<file path="config.mk">
export PLATFORM = ihp-sg13g2
export DESIGN_NAME = cpu_clock_ctrl
export DESIGN_NICKNAME = d
export VERILOG_FILES = /design/src/rtl/cpu_clock_ctrl.sv
export SDC_FILE = /design/constraint.sdc
export NUM_CORES = 1
export LEC_CHECK = 0
export BUFFER_PORTS_ARGS = -buffer_cell sg13g2_buf_4
export CORE_MARGIN = 20
export CORE_UTILIZATION = 50
export DETAILED_ROUTE_END_ITERATION = 8
export PLACE_DENSITY = 0.74
export SLEW_MARGIN = 20
export SYNTH_ARGS = -nofsm -noshare
export SYNTH_HDL_FRONTEND = slang
export SYNTH_SLANG_ARGS = --single-unit
</file>
<file path="constraint.sdc">
create_clock -name clk -period 1.9 [get_ports clk]
set_clock_uncertainty 0.05 [all_clocks]
set_input_delay 0.38 -clock clk [delete_from_list [all_inputs] [get_ports clk]]
set_output_delay 0.38 -clock clk [all_outputs]
set_load 0.005 [all_outputs]
</file>
<file path="src/rtl/cpu_clock_ctrl.sv">
// cpu_clock_ctrl: turns the free-running board clock plus raw step button and
// run switch inputs into a clean processor clock. The three modes are halted,
// single-step (one pulse per debounced press) and free-run (divided clock).
// It also counts processor clock rising edges.
//
// Both raw inputs are synchronized and debounced. A five-state FSM sequences
// the high and low phases. cpu_clk and busy are registered decodes of the FSM
// state, so they trail the state by one board cycle. This keeps the processor
// clock free of glitches and of any combinational path to the output.
module cpu_clock_ctrl #(
  parameter int DEBOUNCE_CYCLES = 4,
  parameter int RUN_DIV         = 4,
  parameter int PULSE_HIGH      = 2,
  parameter int CNT_W           = 32
) (
  input  logic             clk,
  input  logic             rst_n,
  input  logic             step_btn,
  input  logic             run_sw,
  input  logic             halt,
  output logic             cpu_clk,
  output logic [CNT_W-1:0] cycle_count,
  output logic             busy
);

  // Debounce counter only needs to reach DEBOUNCE_CYCLES-1.
  localparam int DB_W   = (DEBOUNCE_CYCLES > 1) ? $clog2(DEBOUNCE_CYCLES) : 1;
  // The phase counter covers the longer of the run half-period and the step pulse.
  localparam int PH_MAX = (RUN_DIV > PULSE_HIGH) ? RUN_DIV : PULSE_HIGH;
  localparam int PH_W   = (PH_MAX > 1) ? $clog2(PH_MAX) : 1;

  localparam logic [DB_W-1:0] DB_LAST   = DB_W'(DEBOUNCE_CYCLES - 1);
  localparam logic [PH_W-1:0] STEP_LAST = PH_W'(PULSE_HIGH - 1);
  localparam logic [PH_W-1:0] RUN_LAST  = PH_W'(RUN_DIV - 1);

  typedef enum logic [2:0] {
    ST_IDLE    = 3'd0,
    ST_STEP_HI = 3'd1,
    ST_STEP_LO = 3'd2,
    ST_RUN_HI  = 3'd3,
    ST_RUN_LO  = 3'd4
  } state_t;

  // Index 0 is the step button and index 1 is the run switch.
  logic [1:0]      raw_s;
  logic [1:0]      sync1_r;
  logic [1:0]      sync2_r;
  logic [1:0]      stable_r;
  logic [DB_W-1:0] db_cnt_r [2];
  logic            step_stable_d_r;
  logic            step_req_s;
  logic            run_go_s;

  state_t          state_r;
  state_t          state_nxt_s;
  logic [PH_W-1:0] ph_r;
  logic [PH_W-1:0] ph_nxt_s;

  logic            cpu_clk_nxt_s;
  logic            busy_nxt_s;
  logic            cpu_clk_r;
  logic            busy_r;
  logic [CNT_W-1:0] cycle_count_r;

  assign raw_s = {run_sw, step_btn};

  // Two-flop synchronizers for both asynchronous inputs.
  always_ff @(posedge clk or negedge rst_n) begin
    if (!rst_n) begin
      sync1_r <= 2'b00;
      sync2_r <= 2'b00;
    end else begin
      sync1_r <= raw_s;
      sync2_r <= sync1_r;
    end
  end

  // Debounce: the stable value follows the synchronized input only after it
  // has differed for DEBOUNCE_CYCLES consecutive edges.
  always_ff @(posedge clk or negedge rst_n) begin
    if (!rst_n) begin
      stable_r <= 2'b00;
      for (int i = 0; i < 2; i++) begin
        db_cnt_r[i] <= {DB_W{1'b0}};
      end
    end else begin
      for (int i = 0; i < 2; i++) begin
        if (sync2_r[i] == stable_r[i]) begin
          db_cnt_r[i] <= {DB_W{1'b0}};
        end else if (db_cnt_r[i] == DB_LAST) begin
          stable_r[i] <= sync2_r[i];
          db_cnt_r[i] <= {DB_W{1'b0}};
        end else begin
          db_cnt_r[i] <= db_cnt_r[i] + DB_W'(1);
        end
      end
    end
  end

  // Delayed debounced step value, used to detect the press edge.
  always_ff @(posedge clk or negedge rst_n) begin
    if (!rst_n) begin
      step_stable_d_r <= 1'b0;
    end else begin
      step_stable_d_r <= stable_r[0];
    end
  end

  // A release produces no request; only the debounced rising edge does.
  assign step_req_s = stable_r[0] & ~step_stable_d_r;
  assign run_go_s   = stable_r[1] & ~halt;

  // FSM state and phase counter register.
  always_ff @(posedge clk or negedge rst_n) begin
    if (!rst_n) begin
      state_r <= ST_IDLE;
      ph_r    <= {PH_W{1'b0}};
    end else begin
      state_r <= state_nxt_s;
      ph_r    <= ph_nxt_s;
    end
  end

  // Next-state logic. A started high phase always runs its full low phase.
  // Step requests that arrive while a pulse is in flight are dropped.
  always_comb begin
    state_nxt_s = state_r;
    ph_nxt_s    = ph_r + PH_W'(1);
    case (state_r)
      ST_IDLE: begin
        ph_nxt_s = {PH_W{1'b0}};
        if (run_go_s) begin
          state_nxt_s = ST_RUN_HI;
        end else if (step_req_s) begin
          state_nxt_s = ST_STEP_HI;
        end else begin
          state_nxt_s = ST_IDLE;
        end
      end
      ST_STEP_HI: begin
        if (ph_r == STEP_LAST) begin
          state_nxt_s = ST_STEP_LO;
          ph_nxt_s    = {PH_W{1'b0}};
        end else begin
          state_nxt_s = ST_STEP_HI;
        end
      end
      ST_STEP_LO: begin
        if (ph_r == STEP_LAST) begin
          state_nxt_s = ST_IDLE;
          ph_nxt_s    = {PH_W{1'b0}};
        end else begin
          state_nxt_s = ST_STEP_LO;
        end
      end
      ST_RUN_HI: begin
        if (ph_r == RUN_LAST) begin
          state_nxt_s = ST_RUN_LO;
          ph_nxt_s    = {PH_W{1'b0}};
        end else begin
          state_nxt_s = ST_RUN_HI;
        end
      end
      ST_RUN_LO: begin
        if (ph_r == RUN_LAST) begin
          ph_nxt_s = {PH_W{1'b0}};
          if (run_go_s) begin
            state_nxt_s = ST_RUN_HI;
          end else begin
            state_nxt_s = ST_IDLE;
          end
        end else begin
          state_nxt_s = ST_RUN_LO;
        end
      end
      default: begin
        state_nxt_s = ST_IDLE;
        ph_nxt_s    = {PH_W{1'b0}};
      end
    endcase
  end

  // Output decode of the current state, registered below.
  always_comb begin
    cpu_clk_nxt_s = 1'b0;
    busy_nxt_s    = 1'b1;
    case (state_r)
      ST_IDLE:    busy_nxt_s    = 1'b0;
      ST_STEP_HI: cpu_clk_nxt_s = 1'b1;
      ST_RUN_HI:  cpu_clk_nxt_s = 1'b1;
      ST_STEP_LO: cpu_clk_nxt_s = 1'b0;
      ST_RUN_LO:  cpu_clk_nxt_s = 1'b0;
      default: begin
        cpu_clk_nxt_s = 1'b0;
        busy_nxt_s    = 1'b0;
      end
    endcase
  end

  // Registered outputs. The counter advances on the edge that raises cpu_clk.
  always_ff @(posedge clk or negedge rst_n) begin
    if (!rst_n) begin
      cpu_clk_r     <= 1'b0;
      busy_r        <= 1'b0;
      cycle_count_r <= {CNT_W{1'b0}};
    end else begin
      cpu_clk_r <= cpu_clk_nxt_s;
      busy_r    <= busy_nxt_s;
      if (cpu_clk_nxt_s && !cpu_clk_r) begin
        cycle_count_r <= cycle_count_r + CNT_W'(1);
      end else begin
        cycle_count_r <= cycle_count_r;
      end
    end
  end

  assign cpu_clk     = cpu_clk_r;
  assign busy        = busy_r;
  assign cycle_count = cycle_count_r;

endmodule

</file>
==> impl_metrics.ini, run 1 <==
[status]
status = complete, no violations

[clock_tree]
postCtsSetupBuffers = 0
ctsResizeCount = 0
htreeDepth = 3
cts_tree = built
cts-root-buf = buf_4
insertion_delay_ps = 230
cts.clk_slew.worst_paths_ps = 50
cts_inserted_buffers = 9
holdBufCountCts = 0
clockBufferDepth = 2
cts.sinks = 50

[critical_path]
crit_path_top_delay_cell = or4_1
critical-path-max-stage-delay_ps = 310
rr_worst_depth = 6
rr_startpoint = state_r[2]
r2r_slack_ps = 310
crit_type = reg2reg
r2r-end = cycle_count[31]
crit_chain = nand2b_2, or4_1, nor4_2, buf_1, nand4_1, xnor2_1
crit_fanout = 7
required_ps = 1970
crit_path_start_kind = register
arrival_ps = 1660
crit_start = state_r[2]
end_kind = register

[routing]
metal3_length_um = 2540
wl_metal4_um = 85
vias = 1388
dr.pass1.iters = 4
drc_errors = 0
wl_per_cell_um = 24.3
final_antenna_net_count = 0
avgViaCountPerCell = 6.03
wirelength_um = 5580
wl_metal2_um = 2960
first_iter_violations = 82

[global_route]
grt_pass1_vias = 1446
grt_first_pass_wirelength_um = 8980
track_usage_pct = 5.10
overflow = 0
antenna_found_initial = 0
grtUsagemetal2_pct = 12.8
grt_max_degree = 9
gr-usage-metal3_pct = 8.09
top_usage_layer = Metal2
use_metal4_pct = 0.0883

[power]
p_total_w = 0.00256
power.density_nw_per_um2 = 561
power_leakage_nw = 196
ir_drop_v = 0.00488

[synthesis]
ys_types = 26
ys_seq_area_share_pct = 64.2
synth_cells = 172
yosys_register_bits = 50
yosysWarnings = 1
synth.cell_area_um2 = 3820
syn_avg_cell_area_um2 = 22.2
synth_nets = 177

[sta]
rsz0062_at_grt = false
final-hold-violation-count = 0
worstMarginPinSlew_ps = 359
slew_headroom_pct = 85.7
post-route-min-period_ps = 1590
setup_slack_ps = 306
timing.setup.tns_ps = 0
post-route-period-util_pct = 83.9
fmax_mhz = 627
setup_viol_count_final = 0
drv_fanout = 0
slew_viol_final = 0

[layout]
fin_cells = 230
insertedDiodeCount = 0
syn2layout_area_growth_pct = 19.4
final_nets = 231
final_area_um2 = 4560
drive_gt1_share_pct = 21.7

[placed_design]
port_buffers = 38
placed_cells = 215
dpl_cell_area_um2 = 4390
gp_congestion = 0.521
dp_hpwl_um = 4350
post-place-ws_ps = 314

[worst_hold_path]
min_from = sync1_r[1]
min_to = sync2_r[1]
min_path_type = reg2reg
hold_depth = 0

[floorplan]
ios = 39
start_util_pct = 52.8
die_w_um = 127
dieHeight_um = 127
core_area_um2 = 7220
die-area_um2 = 16200
nWellTaps = 0
rows = 22

[run]
drv_cap = 0
## how the worst max path moves through the flow
stage / to / slack (ps) / cells after the start
floorplan: cycle_count[25] / 550 / 6
global placement: cycle_count[30] / 360 / 6
detailed placement: cycle_count[30] / 310 / 6
CTS: cycle_count[30] / 300 / 6
global route: cycle_count[30] / 170 / 6
finish: cycle_count[31] / 310 / 6
## critical path: cells and delay by family (launching register included)
kind / cells / cell delay (ps)
DFF: 1 / 230
xor gates and xnor gates: 1 / 120
buffers and inverters: 1 / 200
and+or+nand+nor: 4 / 880
## state kept, by name (all words and copies together) (netlist names)
name	flops
stable_r	2
sync2_r	2
cpu_clk	1
step_stable_d_r	1
ph_r	2
state_r	3
busy	1
db_cnt_r	4
sync1_r	2
cycle_count	32
## per-layer routing
layer	vias to the layer above	share of wire [%]
Metal5	-	0
Metal4	0	1.5
Metal3	20	46
Metal2	624	53
Metal1	744	-
## per-stage QoR
stage	hold WS (ps)	utilization (%)
after global placement	136	60.8
after detailed placement	134	60.8
final	147	63.1
after global routing	150	63.1
after floorplan	134	-
after CTS	148	63.1
## synth_stat cells (all sizes together)
library cell	number	area (um2)
a22oi	2	21.7
inv	3	16.3
mux2	2	36.3
dfrbpq	50	2450
xor2	8	116
or2	1	9.07
and2	1	9.07
a21oi	2	18.1
and4	4	58.1
and3	3	38.1
nand2	17	123
xnor2	29	421
or4	1	14.5
nand3	12	109
nand4	7	76.2
nor2	8	58.1
nor4	3	54.4
o21ai	5	45.4
nor3	4	36.3
nand3b	1	12.7
buf	3	32.7
nor2b	3	27.2
nand2b	3	32.7
## placed cells by master, fill, tap and decap left out, types with 7 or more instances in the layout
cell,Yosys,final
buf_1,0,8
buf_4,1,47
nand4_1,7,7
inv_1,3,9
dfrbpq_1,50,50
xnor2_1,29,29
nand3_1,12,12
xor2_1,8,8
nor2_1,8,8
nand2_1,17,17
## power by group
group,internal [W],switching (W)
logic,0.000205,0.000156
clock network,0.000184,0.000220
registers,0.00168,0.000114
total,0.00207,0.000490
## logic make-up after synthesis
| logic type | share of synthesized area (%) |
|---|---|
| mux | 0.951 |
| compound gates | 2.23 |
| flops | 64.2 |
| simple gates | 17.3 |
| xor+xnor | 14.1 |
| buf+inv | 1.28 |
## cell type report
type	count	area, um2
clock buffer	9	131
clock inverter	6	32.7
fill	357	2670
inverter	3	16.3
multi-input combinational	116	1320
sequential	50	2450
timing repair buffer	46	610
Note: power is estimated with default switching activity, not from simulation.
==> run 2: changes to the inputs <==
CORE_UTILIZATION = 49   (was 50)
PLACE_DENSITY = 0.75   (was 0.74)
clock period = 1.4 ns   (was 1.9 ns; I/O delays follow)
==> run 2 against run 1 <==
Effect of this change:
- worst hold slack worse by 63 ps
- worst setup slack worse by 270 ps
- flip-flop and latch count stayed put
- total power is 38% higher
- die area is 1.4% higher
- final area is 3.8% higher
- non-clock buffer count is 21 higher
- sequential share of layout area is 1.8 points lower
- critical path type unchanged
- critical endpoint is now cycle_count[10]
- largest cell class unchanged
- largest power group unchanged
==> impl_metrics.ini, run 2 (synthesis results as in run 1) <==
[routing]
drc_errors = 0
avgViaCountPerCell = 5.91
wirelength_um = 6430
first_iter_violations = 85
dr.pass1.iters = 4
metal3_length_um = 2700
wl_metal4_um = 32
wl_metal2_um = 3700
wl_per_cell_um = 25.6
vias = 1483
final_antenna_net_count = 0

[layout]
insertedDiodeCount = 0
fin_cells = 251
drive_gt1_share_pct = 22.7
largest_reg_flops = 32
final_common_cell = buf_4
fillCellCount = 349
layout_common_cells = buf_4, dfrbpq_1, xnor2_1
final_nets = 252
syn2layout_area_growth_pct = 23.9

[global_route]
grt_pass1_vias = 1537
grt_max_degree = 9
grt_first_pass_wirelength_um = 10000
track_usage_pct = 5.72
antenna_found_initial = 0
overflow = 0

[sta]
fmax_mhz = 734
timing.setup.tns_ps = 0
final-hold-violation-count = 0
setup_viol_count_final = 0
drv_fanout = 0
rsz0062_at_grt = true
post-route-period-util_pct = 97.3
slew_headroom_pct = 89.3
post-route-min-period_ps = 1360
slew_viol_final = 0
worstMarginPinSlew_ps = 268

[clock_tree]
cts_inserted_buffers = 9
cts.sinks = 50
insertion_delay_ps = 230
cts.clk_slew.worst_paths_ps = 50
htreeDepth = 3
cts-root-buf = buf_4
holdBufCountCts = 0
clockBufferDepth = 2
cts_tree = built

[power]
ir_drop_v = 0.00535
pwr-share-clk_pct = 15.8
internal_power_w = 0.00283
swShare_pct = 20.0
power_leakage_nw = 192
combinationalPowerShare_pct = 15.8
seqPwrFrac_pct = 68.4
power_switching_w = 0.000709
power.density_nw_per_um2 = 748

[placed_design]
dp_hpwl_um = 5050
gp_congestion = 0.503
placed_cells = 231
port_buffers = 38

[floorplan]
core_area_um2 = 7300
dieHeight_um = 128
die_w_um = 128
rows = 22
ios = 39
nWellTaps = 0
start_util_pct = 52.2
die-area_um2 = 16400

[status]
status = complete, no violations

[critical_path]
crit_type = reg2reg
crit_fanout = 6
arrival_ps = 1420
r2r_slack_ps = 40
end_kind = register
required_ps = 1450
crit_path_start_kind = register

[run]
drv_cap = 0

[worst_hold_path]
min_path_type = in2reg
## run 2: cell types whose count changed in the layout (fill, tap and decap cells not counted), sizes merged
cell	previous run	this run
buf	55	76
## run 2: worst paths after layout
path / start / end / cells after the start
worst min-delay path: run_sw / sync1_r[1] / 1
worst min register to register: sync1_r[1] / sync2_r[1] / 0
max in group asynchronous: rst_n / cycle_count[14] / 3
worst max register to register: cpu_clk / cycle_count[10] / 6
min in group asynchronous: rst_n / cycle_count[23] / 1
worst max-delay path: cpu_clk / cycle_count[10] / 6
## run 2: area by class of cell
type                            count  area, um2  share of cell area, %
Clock inverter                      6       32.7                  0.691
Timing Repair Buffer               67        773                   16.3
Inverter                            3       16.3                  0.345
Sequential cell                    50       2450                   51.9
Multi-Input combinational cell    116       1320                   27.9
Clock buffer                        9        131                   2.76
## run 2: stage by stage
step / instance area (um2) / worst slack (ps) / hold WS (ps) / util [%] / total power (W)
after floorplan: 3820 / 46.4 / 134 / - / 0.00271
final: 4730 / 37.2 / 83.8 / 64.7 / 0.00354
after global routing: 4730 / -56.7 / 56.3 / 64.7 / 0.00368
after global placement: 4520 / 57.3 / 135 / 61.8 / 0.00294
after CTS: 4680 / 0.738 / 74.3 / 64.1 / 0.00355
after detailed placement: 4520 / -19.9 / 137 / 61.8 / 0.00300
## run 2: routing by layer
| metal | track usage [%] | share of wire [%] | vias to the layer above |
|---|---|---|---|
| Metal3 | 8.45 | 42 | 10 |
| Metal5 | 0 | 0 | - |
| Metal1 | - | - | 784 |
| Metal4 | 0 | 0.50 | 0 |
| Metal2 | 15.3 | 57 | 689 |
## run 2: what timing repair did
item / in CTS / in global routing
setup buffers: 0 / 5
pin swaps: 0 / 9
endpoints found under the setup margin: 4 / 13
gates resized for setup: 2 / 3
## run 2: power groups by stage
stage | Sequential [W] | Clock, W | Combinational (W)
floorplan | 0.00242 | 0 | 0.000294
global placement | 0.00242 | 0 | 0.000524
detailed placement | 0.00244 | 0 | 0.000563
CTS | 0.00241 | 0.000574 | 0.000568
global route | 0.00244 | 0.000626 | 0.000620
finish | 0.00242 | 0.000558 | 0.000560
## run 2: worst max-delay path, stage by stage, from the launching register on
cell and delay (ps):
dfrbpq_2 200, nand2b_1 100, or4_1 280, buf_1 130
nor2_2 150, and4_1 200, xor2_1 110
==> run 3: changes to the inputs <==
ABC_AREA = 1   (was unset)
clock period = 1.2 ns   (was 1.4 ns; I/O delays follow)
==> run 3 against run 2 <==
Effect of this change:
- largest power group unchanged
- core utilization rose by 7.4 points
- worst hold slack got worse by 34 ps
- clock power rose by 16%
- largest cell class unchanged
- cell count rose by 32%
- total power rose by 21%
- sequential power rose by 17%
- count of clock-buffer cells in the layout did not move
- register-to-register slack got worse by 460 ps
- worst setup slack got worse by 460 ps
- the flow now finishes with violations (negative setup slack)
- die area rose by 0.59%
- combinational power rose by 43%
- synthesized cell count rose by 12%
==> impl_metrics.ini, run 3 <==
[sta]
final-hold-violation-count = 0
worstMarginPinSlew_ps = 187
drv_fanout = 0
setup_slack_ps = -428
rsz0062_at_grt = true
fmax_mhz = 614
setup_viol_count_final = 23
slew_headroom_pct = 92.5
slew_viol_final = 0
worst_hold_slack_ps = 49.4
post-route-min-period_ps = 1630
timing.setup.tns_ps = -5680
post-route-period-util_pct = 136

[critical_path]
rr_worst_depth = 11
r2r_slack_ps = -430
required_ps = 1250
crit_top_cell = nor3_2
critical-path-max-stage-delay_ps = 210
r2r-end = cycle_count[23]
path_delay_family = simple AND/OR/NAND/NOR gates
path_buf_inv = 2
crit_chain = inv_4, nor3_2, nand3_1, nor3_2, nand4_1, buf_2, nor3_2, nand4_1, nor3_2, nand4_1, a21oi_1
crit_cells = 11
end_kind = register
cp-endpoint = cycle_count[23]
crit_start = state_r[0]
crit_type = reg2reg
arrival_ps = 1670
crit_fanout = 4
rr_startpoint = state_r[0]
crit_path_top_delay_cell = dfrbpq_2
crit_path_start_kind = register

[floorplan]
core_area_um2 = 7340
nWellTaps = 0
ios = 39
die-area_um2 = 16500
start_util_pct = 52.4
rows = 22
die_w_um = 129
dieHeight_um = 129

[synthesis]
yosysWarnings = 1
syn_avg_cell_area_um2 = 19.9
yosys_register_bits = 50
ys_types = 20
synth.cell_area_um2 = 3850
ys_seq_area_share_pct = 63.6
synth_largest_area_cell = dfrbpq_1
synth_commonest_cells = dfrbpq_1, inv_1, xnor2_1, nand2_1, nand4_1
synth_cells = 193
synth_top_area_share_pct = 63.6
synth_ff_type = dfrbpq_1
synth.area.top_cells = dfrbpq_1, xnor2_1, nand4_1
synth_nets = 198
synth_most_common_cell = dfrbpq_1

[routing]
wl_per_cell_um = 20.8
avgViaCountPerCell = 5.09
vias = 1686
drc_errors = 0
first_iter_violations = 86
dr.pass1.iters = 4
final_antenna_net_count = 0
wirelength_um = 6870

[clock_tree]
holdBufCountCts = 0
cts.clk_slew.worst_paths_ps = 50
cts.sinks = 50
cts_inserted_buffers = 9
insertion_delay_ps = 230
htreeDepth = 3
cts-root-buf = buf_4
cts_tree = built
clockBufferDepth = 2

[run]
drv_cap = 0

[layout]
final_nets = 332
syn2layout_area_growth_pct = 37.7
layout_common_cells = buf_1, buf_4, dfrbpq_1
final_common_cell = buf_1
largest_reg_flops = 32
drive_gt1_share_pct = 26.0
fillCellCount = 325
insertedDiodeCount = 0

[global_route]
track_usage_pct = 6.04
antenna_found_initial = 0
grt_pass1_vias = 1846
grt_max_degree = 9
grt_first_pass_wirelength_um = 11100
overflow = 0

[status]
violations = negative setup slack
status = finished with violations

[placed_design]
gp_congestion = 0.510
dp_hpwl_um = 5130
port_buffers = 38

[power]
power_leakage_nw = 167
ir_drop_v = 0.00493
power.density_nw_per_um2 = 806

[worst_hold_path]
min_path_type = in2reg
run 3: changes by cell type in the layout (fill, tap and decap cells not counted), sizes merged, moves of 4 or more:
cell	before	now
nor3	4	11
buf	76	132
nor2b	3	7
o21ai	5	1
and4	4	0
nor2	8	14
xnor2	29	21
inv	9	33
nand4	7	15
nand3	12	6
a21oi	2	6
run 3: worst min-delay path by stage:
| stage | startpoint | end | cells after the start |
|---|---|---|---|
| after floorplan | sync1_r[0] | sync2_r[0] | 0 |
| after global placement | sync1_r[0] | sync2_r[0] | 0 |
| after detailed placement | sync1_r[1] | sync2_r[1] | 0 |
| after CTS | step_btn | sync1_r[0] | 1 |
| after global routing | step_btn | sync1_r[0] | 1 |
| final | step_btn | sync1_r[0] | 1 |
run 3: final cells by class:
| cell class | instances | area, um2 | share of cell area (%) |
|---|---|---|---|
| Timing Repair Buffer | 123 | 1220 | 23.0 |
| Clock inverter | 6 | 32.7 | 0.616 |
| Sequential cell | 50 | 2460 | 46.4 |
| Clock buffer | 9 | 131 | 2.46 |
| Inverter | 27 | 154 | 2.91 |
| Multi-Input combinational cell | 116 | 1300 | 24.6 |
run 3: what timing repair did:
action | 4_1_cts | 5_1_grt
gates resized for setup | 6 | 13
setup buffers | 30 | 9
setup endpoints to repair | 22 | 25
pin swaps | 7 | 5
run 3: kinds of logic after synthesis:
| logic type | Yosys count | share of synthesized area, % |
|---|---|---|
| xor gates and xnor gates | 29 | 10.9 |
| muxes | 1 | 0.471 |
| DFF | 50 | 63.6 |
| AOI/OAI and AO/OA | 8 | 1.93 |
| and+or+nand+nor | 78 | 19.0 |
| buffers and inverters | 27 | 3.96 |
run 3: metrics by stage:
step / worst slack (ps) / power, W / cell area (um2) / instances / util [%]
6_report: -428 / 0.00427 / 5300 / 331 / 72.2
5_1_grt: -607 / 0.00446 / 5300 / 331 / 72.2
4_1_cts: -371 / 0.00429 / 5280 / 335 / 71.9
3_5_place_dp: -414 / 0.00363 / 4920 / 297 / 67.0
3_3_place_gp: -357 / 0.00359 / 4920 / 297 / 67.0
2_1_floorplan: -453 / 0.00323 / 3870 / 193 / -
run 3: layer usage:
metal	vias to the layer above	global-route usage, %	wire (um)
Metal1	941	-	-
Metal2	716	15.9	3870
Metal3	29	9.03	2830
Metal4	0	0.0289	165
Metal5	-	0	0
run 3: power breakdown:
part,total (W),internal (W),switching [W]
logic,0.000803,0.000405,0.000398
clock network,0.000648,0.000291,0.000356
registers,0.00282,0.00270,0.000118
